**src/rtl/mister_video_pkg.sv**
```systemverilog
// mister_video_pkg: shared line-buffer writer states, line RAM size and pixel field offsets
package mister_video_pkg;
  typedef enum logic [1:0] {IDLE, REQ, FILL, DONE} lbuf_state_t;
  localparam int LRAM_WORDS = 1024;
  localparam int PIX_G_HI = 15;
  localparam int PIX_G_LO = 11;
  localparam int PIX_R_HI = 10;
  localparam int PIX_R_LO = 6;
  localparam int PIX_B_HI = 5;
  localparam int PIX_B_LO = 1;
  localparam int PIX_I = 0;
endpackage

```
**src/rtl/mister_lbuf_writer.sv**
```systemverilog
// mister_lbuf_writer: fills the released line RAM bank from a valid/ready pixel stream each line (optional LBUF_PIXDBL_EN: horizontal pixel doubling)
module mister_lbuf_writer
  import mister_video_pkg::*;
#(
  parameter int ADDR_W = 10,
  parameter int CNT_W = 8
) (
  input  logic              gclk,
  input  logic              rst,
  input  logic              HCOMP,
  input  logic              VPSTART,
  input  logic              LRAMSEL,
  input  logic [10:0]       line_len,
  input  logic              pix_dbl,
  output logic              line_req,
  output logic [ADDR_W-1:0] line_num,
  input  logic              src_valid,
  output logic              src_ready,
  input  logic [15:0]       src_data,
  output logic              wr_en,
  output logic              wr_bank,
  output logic [ADDR_W-1:0] wr_adr,
  output logic [15:0]       wr_dat,
  output logic              line_done,
  output logic              underrun,
  output logic [CNT_W-1:0]  underrun_cnt
);
  lbuf_state_t state_q, state_d;
  logic bank_q, bank_d, wbank_q, wbank_d;
  logic [ADDR_W-1:0] line_num_q, line_num_d, cnt_q, cnt_d, lm1_q, lm1_d, wr_adr_q, wr_adr_d;
  logic [15:0] wr_dat_q, wr_dat_d;
  logic wr_en_q, wr_en_d, line_done_q, line_done_d, underrun_q, underrun_d;
  logic half_q, half_d, dbl_q, dbl_d;
  logic [CNT_W-1:0] ucnt_q, ucnt_d;
  logic hs, issue, last, urun;
`ifdef LBUF_PIXDBL_EN
  assign dbl_d = HCOMP ? pix_dbl : dbl_q;
`else
  logic unused_pix_dbl;
  assign unused_pix_dbl = pix_dbl;
  assign dbl_d = 1'b0;
`endif
  assign src_ready = (state_q == FILL) && !half_q;
  assign line_req = state_q == REQ;
  assign line_num = line_num_q;
  assign wr_en = wr_en_q;
  // a final write that coincides with HCOMP must still land in the bank it was issued for
  assign wr_bank = wr_en_q ? wbank_q : bank_q;
  assign wr_adr = wr_adr_q;
  assign wr_dat = wr_dat_q;
  assign line_done = line_done_q;
  assign underrun = underrun_q;
  assign underrun_cnt = ucnt_q;
  always_comb begin
    hs = src_valid && src_ready;
    issue = (state_q == FILL) && (hs || half_q);
    last = issue && (cnt_q == lm1_q);
    urun = HCOMP && ((state_q == REQ) || ((state_q == FILL) && !last));
    state_d = state_q;
    bank_d = bank_q;
    wbank_d = wbank_q;
    line_num_d = line_num_q;
    cnt_d = cnt_q;
    lm1_d = lm1_q;
    wr_adr_d = wr_adr_q;
    wr_dat_d = wr_dat_q;
    wr_en_d = 1'b0;
    line_done_d = 1'b0;
    underrun_d = underrun_q;
    ucnt_d = ucnt_q;
    half_d = 1'b0;
    if (state_q == REQ) begin
      cnt_d = '0;
      state_d = FILL;
    end
    if (issue) begin
      wr_en_d = 1'b1;
      wr_adr_d = cnt_q;
      wr_dat_d = half_q ? wr_dat_q : src_data;
      wbank_d = bank_q;
      cnt_d = cnt_q + 1'b1;
      line_done_d = last;
      half_d = hs && dbl_q && !last;
      state_d = last ? DONE : FILL;
    end
    if (HCOMP) begin
      bank_d = LRAMSEL;
      line_num_d = VPSTART ? '0 : line_num_q + 1'b1;
      lm1_d = (line_len > 11'(LRAM_WORDS)) ? '1 : ADDR_W'(line_len - 11'd1);
      state_d = (line_len == '0) ? DONE : REQ;
      half_d = 1'b0;
      if (urun) begin
        wr_en_d = 1'b0;
        line_done_d = 1'b0;
        underrun_d = 1'b1;
        ucnt_d = &ucnt_q ? ucnt_q : ucnt_q + 1'b1;
      end
    end
  end
  always_ff @(posedge gclk) begin
    if (rst) begin
      state_q <= IDLE;
      bank_q <= 1'b0;
      wbank_q <= 1'b0;
      line_num_q <= '0;
      cnt_q <= '0;
      lm1_q <= '0;
      wr_adr_q <= '0;
      wr_dat_q <= '0;
      wr_en_q <= 1'b0;
      line_done_q <= 1'b0;
      underrun_q <= 1'b0;
      ucnt_q <= '0;
      half_q <= 1'b0;
      dbl_q <= 1'b0;
    end else begin
      state_q <= state_d;
      bank_q <= bank_d;
      wbank_q <= wbank_d;
      line_num_q <= line_num_d;
      cnt_q <= cnt_d;
      lm1_q <= lm1_d;
      wr_adr_q <= wr_adr_d;
      wr_dat_q <= wr_dat_d;
      wr_en_q <= wr_en_d;
      line_done_q <= line_done_d;
      underrun_q <= underrun_d;
      ucnt_q <= ucnt_d;
      half_q <= half_d;
      dbl_q <= dbl_d;
    end
  end
endmodule

```
**config.mk**
```make
export PLATFORM = ihp-sg13g2
export DESIGN_NAME = mister_lbuf_writer
export DESIGN_NICKNAME = d
export VERILOG_FILES = /design/src/rtl/mister_video_pkg.sv /design/src/rtl/mister_lbuf_writer.sv
export SDC_FILE = /design/constraint.sdc
export NUM_CORES = 1
export LEC_CHECK = 0
export ABC_CLOCK_PERIOD_IN_PS = 1700
export BUFFER_PORTS_ARGS = -buffer_cell sg13g2_buf_2
export CORE_ASPECT_RATIO = 1.75
export CORE_MARGIN = 17
export CORE_UTILIZATION = 40
export CTS_CLUSTER_DIAMETER = 40
export DETAILED_ROUTE_END_ITERATION = 10
export PLACE_DENSITY = 0.71
export SYNTH_ARGS = -nofsm -noshare
export SYNTH_HDL_FRONTEND = slang
export SYNTH_SLANG_ARGS = --single-unit
```
**constraint.sdc**
```tcl
create_clock -name gclk -period 1.7 [get_ports gclk]
set_clock_uncertainty 0.15 [all_clocks]
set_input_delay 0.425 -clock gclk [delete_from_list [all_inputs] [get_ports gclk]]
set_output_delay 0.425 -clock gclk [all_outputs]
set_load 0.005 [all_outputs]
```
-- Word level (Yosys, flattened, before mapping)
Cells that the tools add are included.
- add/subtract/negate cells: 4
- magnitude comparators: 1
- eq/ne operators: 3
- muxes and demuxes: 16
- bitwise operators: 1
- reduce and logical (&&, ||, !) cells: 13
- operators by type and width (kind ; number):
    $mux 10 ; 4
    $add 10x1->10 const B ; 2
    $gt 11x11->1 const B ; 1
    $logic_not 11->1 ; 1
    $eq 10x10->1 ; 1
    $sub 10x1->10 const B ; 1
    $add 8x1->8 const B ; 1
    $mux 1 ; 8
    $mux 2 ; 4
    $reduce_and 8->1 ; 1
    $logic_and 1x1->1 ; 5
    $reduce_and 3->1 ; 1
    $reduce_bool 3->1 ; 1
    $eq 2x1->1 const B ; 1
    $eq 2x2->1 const B ; 1
    $reduce_and 2->1 ; 1
    $reduce_bool 2->1 ; 1
    $logic_not 1->1 ; 1
    $logic_or 1x1->1 ; 1
    $not 1->1 ; 1
- register bits: 71
- input port bits: 34
- output and inout bits: 50
- word-level logic and storage cells: 50

-- Depth between registers and ports, before layout
- word-level depth: 10
- mapped depth: 8
- mapped depth without buffers: 6

-- Worst setup path after synthesis
Ideal clock, no wire load.
- path kind: input-to-reg
- start: input line_len[0]
- end: register lm1_q[0]
- library setup time: 0.126 ns
- arrival time: 1.162 ns
- data required time: 1.424 ns
- slack: 0.262 ns
- stages: 5
- buffers on the path: 0
- path through: or4_1 > nor3_1 > nand2b_1 > a21oi_2 > a21oi_1
- longest elaborated chain between the ends: 2
- RTL lines (element ; line ; RTL):
    start: declaration ; mister_lbuf_writer.sv:13 ; input logic [10:0] line_len,
    $sub 10x1->10 or $gt 11x11->1 (tied branches) ; mister_lbuf_writer.sv:89 ; lm1_d = (line_len > 11'(LRAM_WORDS)) ? '1 : ADDR_W'(line_len - 11'd1);
    $mux 10 (*) ; mister_lbuf_writer.sv:89 ;
    end signal: assignment ; mister_lbuf_writer.sv:122 ; lm1_q <= lm1_d;
    end: declaration ; mister_lbuf_writer.sv:30 ; logic [ADDR_W-1:0] line_num_q, line_num_d, cnt_q, cnt_d, lm1_q, lm1_d, wr_adr_q, wr_adr_d;
Every way passes the cells marked *; elsewhere a longest branch is shown, timed or not.
A chain may end at the register's enable or synchronous reset.

-- Final worst setup path
- start: register state_q[1]
- end: output line_req
- longest elaborated chain between the ends: 1
- RTL lines (element ; line ; RTL):
    start: declaration ; mister_lbuf_writer.sv:28 ; lbuf_state_t state_q, state_d;
    start signal: assignment ; mister_lbuf_writer.sv:117 ; state_q <= state_d;
    $eq 2x1->1 ; mister_lbuf_writer.sv:44 ; assign line_req = state_q == REQ;
    end: declaration ; mister_lbuf_writer.sv:15 ; output logic line_req,
Every way passes these cells.

==> results.py <==
metrics = {
    "cts": {
        "ctsHtreeMaxLevel": 4,
        "cts_resized": 0,
        "clockBufferDepth": 2,
        "clkSinkCount": 71,
        "cts_root_buf": "buf_8",
        "numCtsBuffers": 17,
        "cts.reportedPaths.clkPinSlew_ns": 0.03,
        "post-cts-setup-buffer-count": 0,
        "clk_latency_ns": 0.30,
        "cts_tree": "built",
        "hold_buffers": 0,
    },
    "setup_path": {
        "crit_buf_inv": 2,
        "cp-end-kind": "primary output",
        "rr_worst_depth": 6,
        "path_class": "reg -> out",
        "crit_slowest_cell": "dfrbpq_1",
        "cp.arrival_ns": 0.88,
        "cp_top_family": "buffers and inverters",
        "rrSetupSlack_ns": 0.25,
        "worstPathCellList": "nand2b_1, inv_1, buf_2",
        "required_ns": 1.12,
        "slowest_delay_ns": 0.21,
        "rr_endpoint": "line_done$_SDFF_PP0_",
        "r2r-start": "state_q[1]$_SDFFE_PP0P_",
        "cp_max_fo": 6,
        "startpoint_type": "flop",
    },
    "route": {
        "drtPass1Iterations": 4,
        "vias": 3142,
        "drt_wl_total_um": 12400,
        "wl_per_cell_um": 21.0,
        "drt_iter0_drc": 174,
        "drc_errors": 0,
        "antenna_left": 0,
        "vias_per_cell": 5.35,
    },
    "finish": {
        "drive_gt1_share_pct": 17.9,
        "final_cell_area_sq_um": 8620,
        "final_core_util_pct": 54.0,
        "nets": 614,
        "antenna_cells": 0,
        "area_growth_pct": 31.8,
        "fin_cells": 587,
        "multiInputGateArea_sq_um": 2770,
        "seqCellArea_sq_um": 3480,
        "nFillCells": 924,
    },
    "placement": {
        "dp_hpwl_um": 9950,
        "pre_cts_ws_ns": 0.0436,
        "dpl.cell_count": 561,
        "placed_area_sq_um": 7820,
        "io_buffers": 82,
        "routabilityCongestion": 0.538,
    },
    "power_and_ir_drop": {
        "p_leak_nw": 504,
        "total_power_mw": 4.52,
        "intPower_mw": 3.81,
        "switching_power_mw": 0.710,
        "swShare_pct": 15.7,
        "irDropWorstVdd_mv": 8.77,
        "combPwrFrac_pct": 4.2,
        "seqPwrFrac_pct": 51.5,
        "clkPwrFrac_pct": 44.2,
        "powerDensity_nw_per_um2": 524,
    },
    "sta": {
        "setup_tns_ns": 0,
        "fmax_ghz": 0.688,
        "drv_fanout": 1,
        "setup_viol": 0,
        "hold_violations": 0,
        "period_share_pct": 85.4,
        "slew_headroom_pct": 90.5,
        "rsz0062_at_grt": "false",
        "fin_ws_ns": 0.248,
        "period_needed_ns": 1.45,
        "tightest_slew_ns": 0.238,
        "slew_violations": 0,
        "hold_ws_ns": 0.145,
    },
    "floorplan": {
        "die_area_sq_um": 26500,
        "ios": 84,
        "start_util_pct": 41.0,
        "rows": 44,
        "die_w_um": 131,
        "taps": 0,
        "coreArea_sq_um": 16000,
        "die_h_um": 203,
    },
    "min_path": {
        "holdPathStages": 2,
        "worst_hold_startpoint": "wr_dat[1]$_SDFFE_PP0P_",
        "hold_end": "wr_dat[1]$_SDFFE_PP0P_",
        "min_path_type": "reg -> reg",
    },
    "global_routing": {
        "grt_pass1_wl_um": 20300,
        "antenna_found_initial": 0,
        "overflow": 0,
        "grt.total_usage_pct": 6.88,
        "grt_max_degree": 17,
        "grt_pass1_vias": 3195,
    },
    "synth": {
        "yosys_warnings": 1,
        "synth_area_per_cell_sq_um": 16.4,
        "yosysUniqueCellTypes": 33,
        "synth_seq_cells": 71,
        "synthCells": 399,
        "synth_flop_cell": "dfrbpq_1",
        "syn_area_sq_um": 6540,
        "ys_seq_area_share_pct": 53.2,
    },
    "job": {
        "max_cap_viol_count": 0,
    },
    "outcome": {
        "outcome": "finished with violations",
        "violations": "fanout limit",
    },
}
[Yosys cell counts, types with 2 or more instances]
cell type | count | area share, %
a21o_1 | 5 | 0.97
nor4_1 | 3 | 0.50
nand3_1 | 11 | 1.5
nor2b_1 | 7 | 0.97
dfrbpq_1 | 71 | 53
and4_1 | 2 | 0.44
or4_1 | 3 | 0.67
xnor2_1 | 6 | 1.3
xor2_1 | 18 | 4.0
nand4_1 | 8 | 1.3
buf_8 | 2 | 0.72
or2_1 | 3 | 0.42
nand3b_1 | 3 | 0.58
inv_1 | 14 | 1.2
and2_1 | 6 | 0.83
a22oi_1 | 3 | 0.50
mux2_1 | 5 | 1.4
buf_1 | 16 | 1.8
buf_2 | 4 | 0.55
or3_1 | 3 | 0.58
nand2_1 | 62 | 6.9
nor3_1 | 9 | 1.2
nor2_1 | 30 | 3.3
a21oi_1 | 68 | 9.4
nand2b_1 | 4 | 0.55
o21ai_1 | 26 | 3.6
[cell usage in the layout, fill, tap and decap left out, types with 2 or more instances in the layout]
master and count:
buf_2 85, dfrbpq_1 71, tiehi 71, a21oi_1 68, nand2_1 62, nor2_1 30, buf_1 30, o21ai_1 26
inv_1 23, xor2_1 18, buf_16 16, nand3_1 11, nor3_1 9, nand4_1 8, nor2b_1 7, and2_1 6
xnor2_1 6, mux2_1 5, a21o_1 5, nand2b_1 4, or4_1 3, nand3b_1 3, nor4_1 3, or2_1 3
or3_1 3, a22oi_1 3, and4_1 2
[worst reg2reg max path, stage by stage (launching register included)]
cell and delay (ns):
dfrbpq_1 0.22, nand3b_1 0.15, buf_1 0.14, buf_1 0.16, nor4_1 0.18, nand3_1 0.18
nor2_1 0.13
[sequential cells by signal, indices dropped and copies added (netlist names)]
register      flops
state_q           2
bank_q            1
line_num         10
wr_en             1
underrun          1
lm1_q            10
wr_dat           16
underrun_cnt      8
cnt_q            10
line_done         1
wbank_q           1
wr_adr           10
[layer usage]
| layer | share of wire (%) | global-route usage (%) | wire length [um] |
|---|---|---|---|
| Metal2 | 59 | 19.6 | 7240 |
| Metal3 | 38 | 9.26 | 4670 |
| Metal4 | 3.2 | 0 | 399 |
| Metal5 | 0.38 | 0 | 47 |
[worst max-delay path by stage]
stage / slack [ns] / from / to / cells after the start
2_1_floorplan: 0.26 / line_len[0] / lm1_q[0]$_SDFFE_PP0P_ / 5
3_3_place_gp: 0.06 / src_valid / line_done$_SDFF_PP0_ / 7
3_5_place_dp: 0.04 / src_valid / line_done$_SDFF_PP0_ / 7
5_1_grt: 0.12 / underrun_cnt[0]$_SDFFE_PP0P_ / underrun_cnt[6]$_SDFFE_PP0P_ / 5
4_1_cts: 0.24 / cnt_q[0]$_SDFFE_PP0P_ / underrun_cnt[5]$_SDFFE_PP0P_ / 6
6_report: 0.25 / state_q[1]$_SDFFE_PP0P_ / line_req / 3
[cell families (layout without fill, tap and decap cells)]
family,Yosys count,count (layout),synth area share (%)
compound gates,104,104,14.9
xor+xnor,24,24,5.33
buf+inv,37,155,4.44
flops,71,71,53.2
mux,5,5,1.39
other cells,1,71,0.111
simple gates,157,157,20.6
[power by group through the flow]
stage                     combinational, mW  clock [mW]  sequential [mW]
after global routing                  0.220        2.11             2.33
after global placement                0.187           0             2.34
final                                 0.191        2.00             2.33
after detailed placement              0.190           0             2.35
after CTS                             0.191        2.04             2.33
after floorplan                       0.116           0             2.34
[layout make-up]
cell class | count | area share (%)
Clock buffer | 17 | 8.69
Clock inverter | 9 | 0.568
Inverter | 14 | 0.884
Multi-Input combinational cell | 290 | 32.1
Sequential cell | 71 | 40.3
Tie cell | 71 | 5.98
Timing Repair Buffer | 115 | 11.5
Power figures use the tool's default switching activity.
